File: src/rtl/control_unit.sv
// control_unit: instruction-sequencing FSM for the RISC-SPM processor.
// Fetches, decodes and executes one 8-bit instruction at a time by steering
// the datapath load enables, PC controls, bus muxes and memory write strobe.
module control_unit #(
    parameter int word_size  = 8,
    parameter int op_size    = 4,
    parameter int state_size = 4,
    parameter int sel1_size  = 3,
    parameter int sel2_size  = 2
) (
    input  logic                 clk,
    input  logic                 rst,
    input  logic [word_size-1:0] instruction,
    input  logic                 zero,
    output logic                 Load_R0,
    output logic                 Load_R1,
    output logic                 Load_R2,
    output logic                 Load_R3,
    output logic                 Load_PC,
    output logic                 Inc_PC,
    output logic [sel1_size-1:0] Sel_Bus_1_Mux,
    output logic [sel2_size-1:0] Sel_Bus_2_Mux,
    output logic                 Load_IR,
    output logic                 Load_Add_R,
    output logic                 Load_Reg_Y,
    output logic                 Load_Reg_Z,
    output logic                 write,
    output logic                 halted
);

    typedef enum logic [state_size-1:0] {
        S_idle = 4'd0,
        S_fet1 = 4'd1,
        S_fet2 = 4'd2,
        S_dec  = 4'd3,
        S_ex1  = 4'd4,
        S_rd1  = 4'd5,
        S_rd2  = 4'd6,
        S_wr1  = 4'd7,
        S_wr2  = 4'd8,
        S_br1  = 4'd9,
        S_br2  = 4'd10,
        S_halt = 4'd11
    } state_t;

    localparam logic [op_size-1:0] OP_NOP = 4'd0;
    localparam logic [op_size-1:0] OP_ADD = 4'd1;
    localparam logic [op_size-1:0] OP_SUB = 4'd2;
    localparam logic [op_size-1:0] OP_AND = 4'd3;
    localparam logic [op_size-1:0] OP_NOT = 4'd4;
    localparam logic [op_size-1:0] OP_RD  = 4'd5;
    localparam logic [op_size-1:0] OP_WR  = 4'd6;
    localparam logic [op_size-1:0] OP_BR  = 4'd7;
    localparam logic [op_size-1:0] OP_BRZ = 4'd8;

    localparam logic [sel1_size-1:0] BUS1_PC  = 3'd4;
    localparam logic [sel2_size-1:0] BUS2_ALU = 2'd0;
    localparam logic [sel2_size-1:0] BUS2_B1  = 2'd1;
    localparam logic [sel2_size-1:0] BUS2_MEM = 2'd2;

    state_t             state;
    logic [op_size-1:0] opcode;
    logic [1:0]         src;
    logic [1:0]         dest;
    logic [3:0]         load_r;

    assign opcode = instruction[word_size-1 -: op_size];
    assign src    = instruction[3:2];
    assign dest   = instruction[1:0];

    assign Load_R0 = load_r[0];
    assign Load_R1 = load_r[1];
    assign Load_R2 = load_r[2];
    assign Load_R3 = load_r[3];

    // State register: async reset to idle, otherwise step through the instruction phases
    always_ff @(posedge clk or negedge rst) begin
        if (!rst) begin
            state <= S_idle;
        end else begin
            case (state)
                S_idle: state <= S_fet1;
                S_fet1: state <= S_fet2;
                S_fet2: state <= S_dec;
                S_dec: begin
                    case (opcode)
                        OP_NOP:                 state <= S_fet1;
                        OP_ADD, OP_SUB, OP_AND: state <= S_ex1;
                        OP_NOT:                 state <= S_fet1;
                        OP_RD:                  state <= S_rd1;
                        OP_WR:                  state <= S_wr1;
                        OP_BR:                  state <= S_br1;
                        OP_BRZ:                 state <= zero ? S_br1 : S_fet1;
                        default:                state <= S_halt;
                    endcase
                end
                S_ex1:  state <= S_fet1;
                S_rd1:  state <= S_rd2;
                S_rd2:  state <= S_fet1;
                S_wr1:  state <= S_wr2;
                S_wr2:  state <= S_fet1;
                S_br1:  state <= S_br2;
                S_br2:  state <= S_fet1;
                S_halt: state <= S_halt;
                default: state <= S_idle;
            endcase
        end
    end

    // Datapath controls decoded from the current state (and opcode/zero while decoding)
    always_comb begin
        load_r        = 4'b0000;
        Load_PC       = 1'b0;
        Inc_PC        = 1'b0;
        Sel_Bus_1_Mux = '0;
        Sel_Bus_2_Mux = BUS2_ALU;
        Load_IR       = 1'b0;
        Load_Add_R    = 1'b0;
        Load_Reg_Y    = 1'b0;
        Load_Reg_Z    = 1'b0;
        write         = 1'b0;
        halted        = 1'b0;
        case (state)
            S_fet1: begin
                Sel_Bus_1_Mux = BUS1_PC;
                Sel_Bus_2_Mux = BUS2_B1;
                Load_Add_R    = 1'b1;
            end
            S_fet2: begin
                Sel_Bus_2_Mux = BUS2_MEM;
                Load_IR       = 1'b1;
                Inc_PC        = 1'b1;
            end
            S_dec: begin
                case (opcode)
                    OP_ADD, OP_SUB, OP_AND: begin
                        Sel_Bus_1_Mux = sel1_size'(src);
                        Sel_Bus_2_Mux = BUS2_B1;
                        Load_Reg_Y    = 1'b1;
                    end
                    OP_NOT: begin
                        Sel_Bus_1_Mux = sel1_size'(src);
                        Sel_Bus_2_Mux = BUS2_ALU;
                        Load_Reg_Z    = 1'b1;
                        load_r[dest]  = 1'b1;
                    end
                    OP_RD, OP_WR, OP_BR: begin
                        Sel_Bus_1_Mux = BUS1_PC;
                        Sel_Bus_2_Mux = BUS2_B1;
                        Load_Add_R    = 1'b1;
                    end
                    OP_BRZ: begin
                        if (zero) begin
                            Sel_Bus_1_Mux = BUS1_PC;
                            Sel_Bus_2_Mux = BUS2_B1;
                            Load_Add_R    = 1'b1;
                        end else begin
                            Inc_PC = 1'b1;
                        end
                    end
                    default: ;
                endcase
            end
            S_ex1: begin
                Sel_Bus_1_Mux = sel1_size'(dest);
                Sel_Bus_2_Mux = BUS2_ALU;
                Load_Reg_Z    = 1'b1;
                load_r[dest]  = 1'b1;
            end
            S_rd1, S_wr1: begin
                Sel_Bus_2_Mux = BUS2_MEM;
                Load_Add_R    = 1'b1;
                Inc_PC        = 1'b1;
            end
            S_rd2: begin
                Sel_Bus_2_Mux = BUS2_MEM;
                load_r[dest]  = 1'b1;
            end
            S_wr2: begin
                Sel_Bus_1_Mux = sel1_size'(src);
                write         = 1'b1;
            end
            S_br1: begin
                Sel_Bus_2_Mux = BUS2_MEM;
                Load_Add_R    = 1'b1;
            end
            S_br2: begin
                Sel_Bus_2_Mux = BUS2_MEM;
                Load_PC       = 1'b1;
            end
            S_halt: begin
                halted = 1'b1;
            end
            default: ;
        endcase
    end

endmodule

File: config.mk
export PLATFORM = ihp-sg13g2
export DESIGN_NAME = control_unit
export DESIGN_NICKNAME = d
export VERILOG_FILES = /design/src/rtl/control_unit.sv
export SDC_FILE = /design/constraint.sdc
export NUM_CORES = 1
export LEC_CHECK = 0
export BUFFER_PORTS_ARGS = -buffer_cell sg13g2_buf_2
export CORE_AREA = 18 18 81 84
export CTS_CLUSTER_SIZE = 5
export DETAILED_ROUTE_END_ITERATION = 10
export DIE_AREA = 0 0 99 102
export PLACE_DENSITY = 0.59
export SLEW_MARGIN = 10
export SYNTH_ARGS = -nofsm -noshare
export SYNTH_HDL_FRONTEND = slang
export SYNTH_SLANG_ARGS = --single-unit
File: constraint.sdc
create_clock -name clk -period 0.85 [get_ports clk]
set_input_delay 0.085 -clock clk [delete_from_list [all_inputs] [get_ports clk]]
set_output_delay 0.085 -clock clk [all_outputs]
set_load 0.03 [all_outputs]
Word level (Yosys, flattened, before mapping)

Index checks and enable logic that the tools add are counted.

Bits of input ports: 11
Word-level logic and storage cells: 62
Bits in registers: 4

Reduce and logical (&&, ||, !) cells: 13
Order comparisons: 2
Mux-type cells: 27
Equality and inequality tests: 19

Operator list:

| cell                                                                                 | count |
|---|---|
| 4-bit by 3-bit == test with 1-bit output (second input constant)                     | 8 |
| 4-bit case mux with 8 select lines                                                   | 1 |
| 4-bit case mux with 6 select lines                                                   | 1 |
| 4-bit == test (second input constant)                                                | 5 |
| 4-bit by 2-bit == test with 1-bit output (second input constant)                     | 4 |
| 1-bit two-way mux                                                                    | 12 |
| 3-bit case mux with 4 select lines                                                   | 1 |
| 6-bit OR reduction                                                                   | 2 |
| 1-bit case mux with 2 select lines                                                   | 5 |
| 3-bit case mux with 3 select lines                                                   | 1 |
| 3-bit OR reduction                                                                   | 3 |
| 4-bit by 1-bit == test with 1-bit output (second input constant)                     | 2 |
| 4-bit zero test                                                                      | 2 |
| 4-bit two-way mux                                                                    | 2 |
| 4-bit case mux with 2 select lines                                                   | 1 |
| 4-bit OR reduction                                                                   | 2 |
| 2-bit case mux with 3 select lines                                                   | 1 |
| 5-bit OR reduction                                                                   | 1 |
| 2-bit OR reduction                                                                   | 2 |
| 2-bit by 3-bit < comparator with 1-bit output (second input constant)                | 1 |
| 3-bit two-way mux                                                                    | 1 |
| 1-bit demux with 2-bit select                                                        | 1 |
| 2-bit by 1-bit greater-or-equal comparator with 1-bit output (second input constant) | 1 |
| 1-bit logical AND                                                                    | 1 |

Longest topological paths before layout

Gate-level depths: netlist of the first run.

Depth in word-level cells: 6
Gate-level depth with buffers: 5
Depth with buffers taken out: 4

Least setup slack after synthesis of the first run

OpenSTA, ideal clock, no wires.

Path kind: reg-to-output
Start point: register state[2]
End point: output Sel_Bus_1_Mux[0]
Path buffers: 1
Data arrival time: 1.101 ns
Stages on the path, launching flop included: 6
Slack: -0.336 ns
Required time: 0.765 ns
Path through: dfrbpq_1 buf_8 nand2b_1 nor3_1 a22oi_1 o21ai_1

Longest elaborated chain between the ends: 2
Elaborated cells between the ends (all ways): 5
Those cells by class: eq/ne: 4; mux: 1

Ends and longest elaborated chain:

| item                                        | line | source |
|---|---|---|
| start, declared                             | 61   | `state_t state;` |
| start signal, assigned                      | 79   | `state <= S_idle;` |
| start signal, assigned                      | 82   | `S_idle: state <= S_fet1;` |
| start signal, assigned                      | 83   | `S_fet1: state <= S_fet2;` |
| 4-bit == test, or another cell as far along | 123  | `case (state)` |
| 3-bit case mux with 4 select lines *        | 123  |  |
| end, declared                               | 21   | `output logic [sel1_size-1:0] Sel_Bus_1_Mux,` |

Every way passes the cells marked *; elsewhere a longest branch is shown, timed or not.

Worst setup path after layout of the first run

Start point: register state[3]
End point: output Sel_Bus_1_Mux[0]

Same word-level chain as after synthesis.

==> impl_results.md, run 1 <==
- Final hold vios: 0
- Final std cells w/o fill: 165
- Startpoint types: flop
- IO buf count: 27
- DR DRC count: 0
- DRT antenna net count: 0
- Share of cells above drive strength 1: 44.2%
- Vias in the first global route: 838
- Avg Cell Area, Syn: 11.4 µm²
- Die W: 99 µm
- P_leak: 141 nW
- Number of I/O pins: 28
- # diodes: 0
- Largest vdd supply drop: 12300 µV
- Root buf cell: buf_2
- Die area: 0.0101 mm²
- Starting DRT DRC Count: 61
- Slowest-stage cell, CP: dfrbpq_2
- Ys Warns: 1
- Netlist cell types: 24
- H-tree lvl count: 1
- Tot Pwr: 2.55 mW
- Max Cap Viol: 0
- Hold Path Class: in2async
- Tap cells: 0
- CP peak stage delay: 0.24 ns
- Routability congestion estimate from global placement: 0.475
- Detailed Place HPWL: 2.52 mm
- Final setup fails: 20
- Rows: 17
- Die Y: 102 µm
- Tcrit/Tclk final: 125%
- Worst-path maximum fanout: 5
- Dpl cells: 148
- WS Path Type: reg2out
- Worst hold slack: 0.141 ns
- Slew Limit Headroom: 87.7%
- Routed length per instance: 20.5 µm
- Critical path buffers and inverters: 2
- Layout area overhead: 95.8%
- Initial DRT Pass Iterations: 4
- Crit. End Element: output port
- DR vias/cell: 5.18
- Slew Limit Fails: 0
- Post-Synthesis Cells: 87
- Clk Latency, worst-skew pair: 0.14 ns
- Initial antenna violation count: 0
- Post-place instance area: 0.00150 mm²
- Biggest regs: state (4)
- Total grt overflow: 0
- #FFs+latches synth: 4
- Max Freq: 942 MHz
- Register area share after synthesis: 19.7%
- R2r setup slk: -0.10 ns
- Critical path's top delay family: buffers and inverters
- Drt total wl: 3.38 mm
- Core Area: 0.00401 mm²
- Worst path most repeated cell: buf_2
- CTS Buffer Depth: 2
- Critical-path cell list: buf_2, nand2b_1, nor3_2, a22oi_1, o21ai_1, buf_2
- Clock sink count: 4
- PD cells: 1310 mW/mm²
- Outcome: finished, violations left
- Initial Util: 24.8%
- Max-fanout violation count: 0
- CTS tree: built
- Setup ws final: -0.211 ns
- Worst Tran Pin Value: 0.310 ns
- Mapped Area: 992 µm²
- Clk_skew: 0.00196 ns
- Worst path required time: 0.76 ns
- Global-route wire length before repair: 5.21 mm
- Worst Path Arrival: 0.98 ns
- Global Route Usage Sum: 4.61%
- Most used flip-flop cell after synthesis: dfrbpq_1
- Fin nets: 177
- RSZ-0062 raised after global routing: yes
- Largest net degree at the start of global routing: 9
- Syn Nets: 98
- Failing checks: negative setup slack
- Post-CTS Hold Buffers: 0
- Via count: 855
- Max FFs per register: 4
- Num CTS Buffers: 3
- Biggest register: state
- Final instance area: 0.00194 mm²
- Crit path time final: 1.06 ns
- Clock-pin slew on the worst setup and hold paths: 0.03 ns
[worst reg2reg max path, stage delays in order, from the launching register on]
cell,delay [ns]
dfrbpq_2,0.20
nand2_2,0.06
nor3_2,0.08
buf_1,0.11
nand3_1,0.10
buf_1,0.09
buf_1,0.08
o21ai_1,0.09
[worst paths after layout]
check | start | to | cells after the start
worst min register to register | state[2] | state[0] | 3
max in group asynchronous | rst | state[0] | 1
worst max-delay path | state[3] | Sel_Bus_1_Mux[0] | 6
worst max register to register | state[0] | state[3] | 7
min in group clk | instruction[5] | state[1] | 5
worst min-delay path | rst | state[1] | 1
[repair_timing]
item / CTS / global route
setup endpoints to repair: 21 / 21
gates resized for setup: 26 / 21
pin swaps: 6 / 10
setup buffers: 10 / 7
[power by group]
part	internal [mW]	total [mW]	switching, mW
clock	0.0820	0.133	0.0506
combinational	1.01	1.95	0.946
sequential	0.387	0.465	0.0783
total	1.48	2.55	1.08
[synth_stat cells (3+ instances only)]
library cell	number	area share, %
a22oi_1	3	3.3
dfrbpq_1	4	20
inv_1	7	3.8
nand2b_1	4	3.7
nand3_1	3	2.7
nand4_1	3	3.3
nor2_1	8	5.9
nor2b_1	7	6.4
nor3_1	14	13
nor4_1	5	5.5
o21ai_1	9	8.2
[per-layer routing]
metal   global-route usage [%]  wire length [µm]  vias to the layer above
Metal1                       -                 -                      469
Metal2                    12.8              2070                      380
Metal3                    6.28              1280                        6
Metal4                       0                34                        0
Metal5                       0                 0                        -
[cells by family (layout without fill, tap and decap cells)]
| family | count (synthesis) | count (layout) | share of synthesized area (%) |
|---|---|---|---|
| buffers and inverters | 12 | 90 | 11.2 |
| AND/OR/NAND/NOR | 52 | 52 | 48.6 |
| XOR/XNOR | 2 | 2 | 2.93 |
| AO/OA/AOI/OAI | 17 | 17 | 17.5 |
| flip-flops | 4 | 4 | 19.7 |
[layout make-up]
cell class                 instances  area, µm²
clock buffer                       4       34.5
fill                             263       2070
inverter                           7       38.1
multi-input combinational         71        813
sequential                         4        203
timing repair buffer              79        855
[placed cells by master, fill, tap and decap left out]
master    count
a21o_1        1
a21oi_2       2
a221oi_1      2
a22oi_1       3
and2_1        2
and3_1        1
buf_1        35
buf_2        33
buf_4         2
buf_8        13
dfrbpq_2      4
inv_1         7
nand2_1       1
nand2_2       1
nand2b_1      2
nand2b_2      2
nand3_1       3
nand4_1       3
nor2_1        5
nor2_2        3
nor2b_1       6
nor2b_2       1
nor3_1        6
nor3_2        9
nor4_1        2
nor4_2        3
o21ai_1       9
or2_1         2
xnor2_1       2
[through the flow]
stage,setup TNS (ns),util [%],setup slack (ns)
final,-2.61,48.5,-0.211
after global routing,-3.81,48.5,-0.278
after CTS,-2.54,45.0,-0.213
after detailed placement,-1.08,37.5,-0.114
after global placement,-1.10,37.5,-0.109
after floorplan,-0.893,-,-0.127
Power figures use the tool's default switching activity.
==> inputs of run 2 (changes only) <==
==> constraint.sdc (replaced) <==
create_clock -name clk -period 0.85 [get_ports clk]
set_input_delay 0 -clock clk [delete_from_list [all_inputs] [get_ports clk]]
set_output_delay 0 -clock clk [all_outputs]
set_load 0.03 [all_outputs]
==> impl_results.md, run 2 (synthesis results as in run 1) <==
- Largest vdd supply drop: 23000 µV
- Worst-path maximum fanout: 4
- Max FFs per register: 4
- Setup ws final: -0.155 ns
- RSZ-0062 raised after global routing: yes
- Num CTS Buffers: 3
- DR DRC count: 0
- P_leak: 151 nW
- Layout area overhead: 91.2%
- DR vias/cell: 5.74
- Dpl cells: 128
- CTS Buffer Depth: 2
- Routability congestion estimate from global placement: 0.501
- Biggest register: state
- Worst Path Arrival: 1.01 ns
- Clock-pin slew on the worst setup and hold paths: 0.03 ns
- Number of I/O pins: 28
- Largest net degree at the start of global routing: 9
- Share of cells above drive strength 1: 51.4%
- Crit. End Element: output port
- Fin nets: 155
- Outcome: finished, violations left
- Die W: 99 µm
- Max-fanout violation count: 0
- Max Freq: 995 MHz
- DRT antenna net count: 0
- Drt total wl: 3.38 mm
- PD cells: 1420 mW/mm²
- Rows: 17
- Tcrit/Tclk final: 118%
- Routed length per instance: 23.8 µm
- Final hold vios: 0
- Slew Limit Fails: 0
- Final std cells w/o fill: 142
- Initial antenna violation count: 0
- Setup slack after placement: -0.0562 ns
- Clk Latency, worst-skew pair: 0.14 ns
- CTS tree: built
- Clk_skew: 0.00323 ns
- Biggest regs: state (4)
- Final setup fails: 18
- H-tree lvl count: 1
- Worst hold slack: 0.0529 ns
- Max Cap Viol: 0
- Tap cells: 0
- Clock sink count: 4
- Initial DRT Pass Iterations: 4
- Most frequent cells in the layout: buf_2, buf_8, buf_1
- Root buf cell: buf_2
- Crit path time final: 1.01 ns
- Startpoint types: flop
- Worst Tran Pin Value: 0.317 ns
- Core Area: 0.00401 mm²
- Global Route Usage Sum: 4.27%
- Total grt overflow: 0
- Slew Limit Headroom: 87.4%
- Global-route wire length before repair: 4.86 mm
- Via count: 815
- Initial Util: 24.8%
- # diodes: 0
- Post-CTS Hold Buffers: 0
- Commonest non-fill, non-tap cell in the layout: buf_2
- Vias in the first global route: 778
- Starting DRT DRC Count: 80
- Die Y: 102 µm
- Detailed Place HPWL: 2.33 mm
- Hold Path Class: in2async
- Worst path required time: 0.85 ns
- R2r setup slk: -0.09 ns
- Failing checks: negative setup slack
- IO buf count: 27
- WS Path Type: reg2out
- Die area: 0.0101 mm²
## run 2: final cells by class
class                           instances  area, µm²
Clock buffer                            3       27.2
Sequential cell                         4        203
Fill cell                             248       2110
Timing Repair Buffer                   57        820
Inverter                                7       39.9
Multi-Input combinational cell         71        807
## run 2: path summary, 6_finish.rpt
check,start,endpoint,cells past startpoint
min in group clk,instruction[5],state[3],3
worst max-delay path,state[0],Load_R2,7
worst min-delay path,rst,state[2],1
worst max register to register,state[0],state[3],6
worst min register to register,state[2],state[0],2
max in group asynchronous,rst,state[1],1
## run 2: per-stage QoR
step                      setup TNS, ns  instance area, µm²  utilization (%)  total power, mW
after floorplan                  -0.268                1030                -             1.32
final                             -1.67                1900             47.3             2.69
after CTS                         -1.13                1590             39.7             2.19
after detailed placement         -0.129                1350             33.6             1.72
after global routing              -3.10                1900             47.3             2.86
after global placement                0                1350             33.6             1.71
## run 2: worst max-delay path: stages (launching register included)
cell	delay [ns]
dfrbpq_2	0.20
buf_1	0.09
buf_8	0.08
or2_1	0.12
nor2_2	0.06
a21oi_2	0.07
nor3_2	0.10
buf_2	0.14
## run 2: power breakdown
| part | switching (mW) | internal (mW) |
|---|---|---|
| sequential | 0.0799 | 0.387 |
| clock | 0.0498 | 0.0688 |
| combinational | 0.960 | 1.15 |
## run 2: layer usage
metal   wire length, µm  part of all wire, %  global-route usage, %
Metal5                0                    0                      0
Metal4              117                  3.5                      0
Metal3             1170                   35                   5.46
Metal2             2100                   62                   12.3
## run 2: repair_timing
| item | 4_1_cts | 5_1_grt |
|---|---|---|
| pin swaps | 8 | 11 |
| gates resized for setup | 26 | 33 |
| endpoints found under the setup margin | 20 | 20 |
| setup buffers | 7 | 7 |
| endpoints found under the hold margin | 0 | 0 |
==> inputs of run 3 (changes only) <==
--- a/config.mk
+++ b/config.mk
@@ -11,6 +11,7 @@
 export DETAILED_ROUTE_END_ITERATION = 10
 export DIE_AREA = 0 0 99 102
 export PLACE_DENSITY = 0.59
+export SKIP_CTS_REPAIR_TIMING = 1
 export SLEW_MARGIN = 10
 export SYNTH_ARGS = -nofsm -noshare
 export SYNTH_HDL_FRONTEND = slang
==> impl_results.md, run 3 (synthesis results as in run 1) <==
- Routed length per instance: 22.3 µm
- Core Area: 0.00401 mm²
- # diodes: 0
- Number of I/O pins: 28
- Drt total wl: 3.01 mm
- Most frequent cells in the layout: buf_2, buf_1, o21ai_1
- Total grt overflow: 0
- Dpl cells: 128
- CTS tree: built
- IO buf count: 27
- Largest vdd supply drop: 30500 µV
- Initial DRT Pass Iterations: 4
- Fin nets: 148
- Initial Util: 24.8%
- Clk Latency, worst-skew pair: 0.14 ns
- Post-place instance area: 0.00135 mm²
- Starting DRT DRC Count: 73
- Worst Tran Pin Value: 0.243 ns
- Routability congestion estimate from global placement: 0.501
- Biggest register: state
- Reg2reg start: state[0]
- Max Cap Viol: 0
- Slew Limit Headroom: 90.3%
- Largest net degree at the start of global routing: 9
- Root buf cell: buf_2
- Detailed Place HPWL: 2.33 mm
- DRT antenna net count: 0
- Via count: 772
- Share of cells above drive strength 1: 45.9%
- Setup ws final: -0.179 ns
- DR DRC count: 0
- R2r setup slk: -0.10 ns
- Die Y: 102 µm
- Slew Limit Fails: 0
- Worst hold slack: 0.0518 ns
- Tap cells: 0
- Die area: 0.0101 mm²
- Initial antenna violation count: 0
- Vias in the first global route: 752
- Sequential standard cell area: 203 µm²
- Tcrit/Tclk final: 121%
- H-tree lvl count: 1
- Fillers: 285
- Reg2reg end: state[3]
- Layout area overhead: 58.7%
- RSZ-0062 raised after global routing: yes
- PD cells: 1340 mW/mm²
- Final instance area: 0.00157 mm²
- Worst reg2reg path depth: 6
- P_leak: 158 nW
- Rows: 17
- Multi-input logic area: 791 µm²
- Final std cells w/o fill: 135
- Crit path time final: 1.03 ns
- Final Util: 39.3%
- Worst-path maximum fanout: 3
- Tot Pwr: 2.10 mW
- Clock-pin slew on the worst setup and hold paths: 0.03 ns
- Crit. End Element: output port
- Clock sink count: 4
- Max-fanout violation count: 0
- Final hold vios: 0
- Global Route Usage Sum: 3.95%
- TNS Setup: -1.56 ns
- Global-route wire length before repair: 4.47 mm
- CTS Buffer Depth: 2
- Worst Path Arrival: 1.03 ns
- Worst path required time: 0.85 ns
- Max Freq: 972 MHz
- Setup slack after placement: -0.0562 ns
- Startpoint types: flop
- DR vias/cell: 5.72
- Die W: 99 µm
- Outcome: finished, violations left
- Commonest non-fill, non-tap cell in the layout: buf_2
- Failing checks: negative setup slack
- WS Path Type: reg2out
- Final setup fails: 16
- Num CTS Buffers: 3
- Clk_skew: 0.00421 ns
- Max FFs per register: 4
- Hold Path Class: in2async
- Biggest regs: state (4)
-- run 3: final cells by class --
| class | instances | share of cell area (%) |
|---|---|---|
| multi-input cells | 71 | 50.2 |
| repair buffers | 50 | 32.7 |
| flip-flops and latches | 4 | 12.9 |
| inverters | 7 | 2.42 |
| clock buffers | 3 | 1.73 |
-- run 3: report_power, final --
part | switching [mW] | total [mW] | internal (mW)
registers | 0.0724 | 0.459 | 0.387
clock network | 0.0505 | 0.119 | 0.0688
logic | 0.831 | 1.53 | 0.695
-- run 3: worst max-delay path, stage by stage, from the launching register on --
cell	delay (ns)
dfrbpq_2	0.21
nand2_2	0.07
nor3_2	0.11
buf_2	0.11
nand3_1	0.11
o21ai_1	0.13
buf_2	0.14
-- run 3: worst max path at each step --
stage                        start               end  cells after the start
after floorplan           state[2]  Sel_Bus_1_Mux[1]                      5
after global placement    state[0]          state[3]                      5
after detailed placement  state[3]  Sel_Bus_1_Mux[2]                      5
after CTS                 state[3]  Sel_Bus_1_Mux[2]                      5
after global routing      state[0]  Sel_Bus_1_Mux[0]                      6
final                     state[0]  Sel_Bus_1_Mux[0]                      6
-- run 3: routing by layer --
metal | GRT usage, % | wire (µm)
Metal2 | 11.1 | 1810
Metal5 | 0 | 0
Metal3 | 5.31 | 1100
Metal4 | 0 | 105
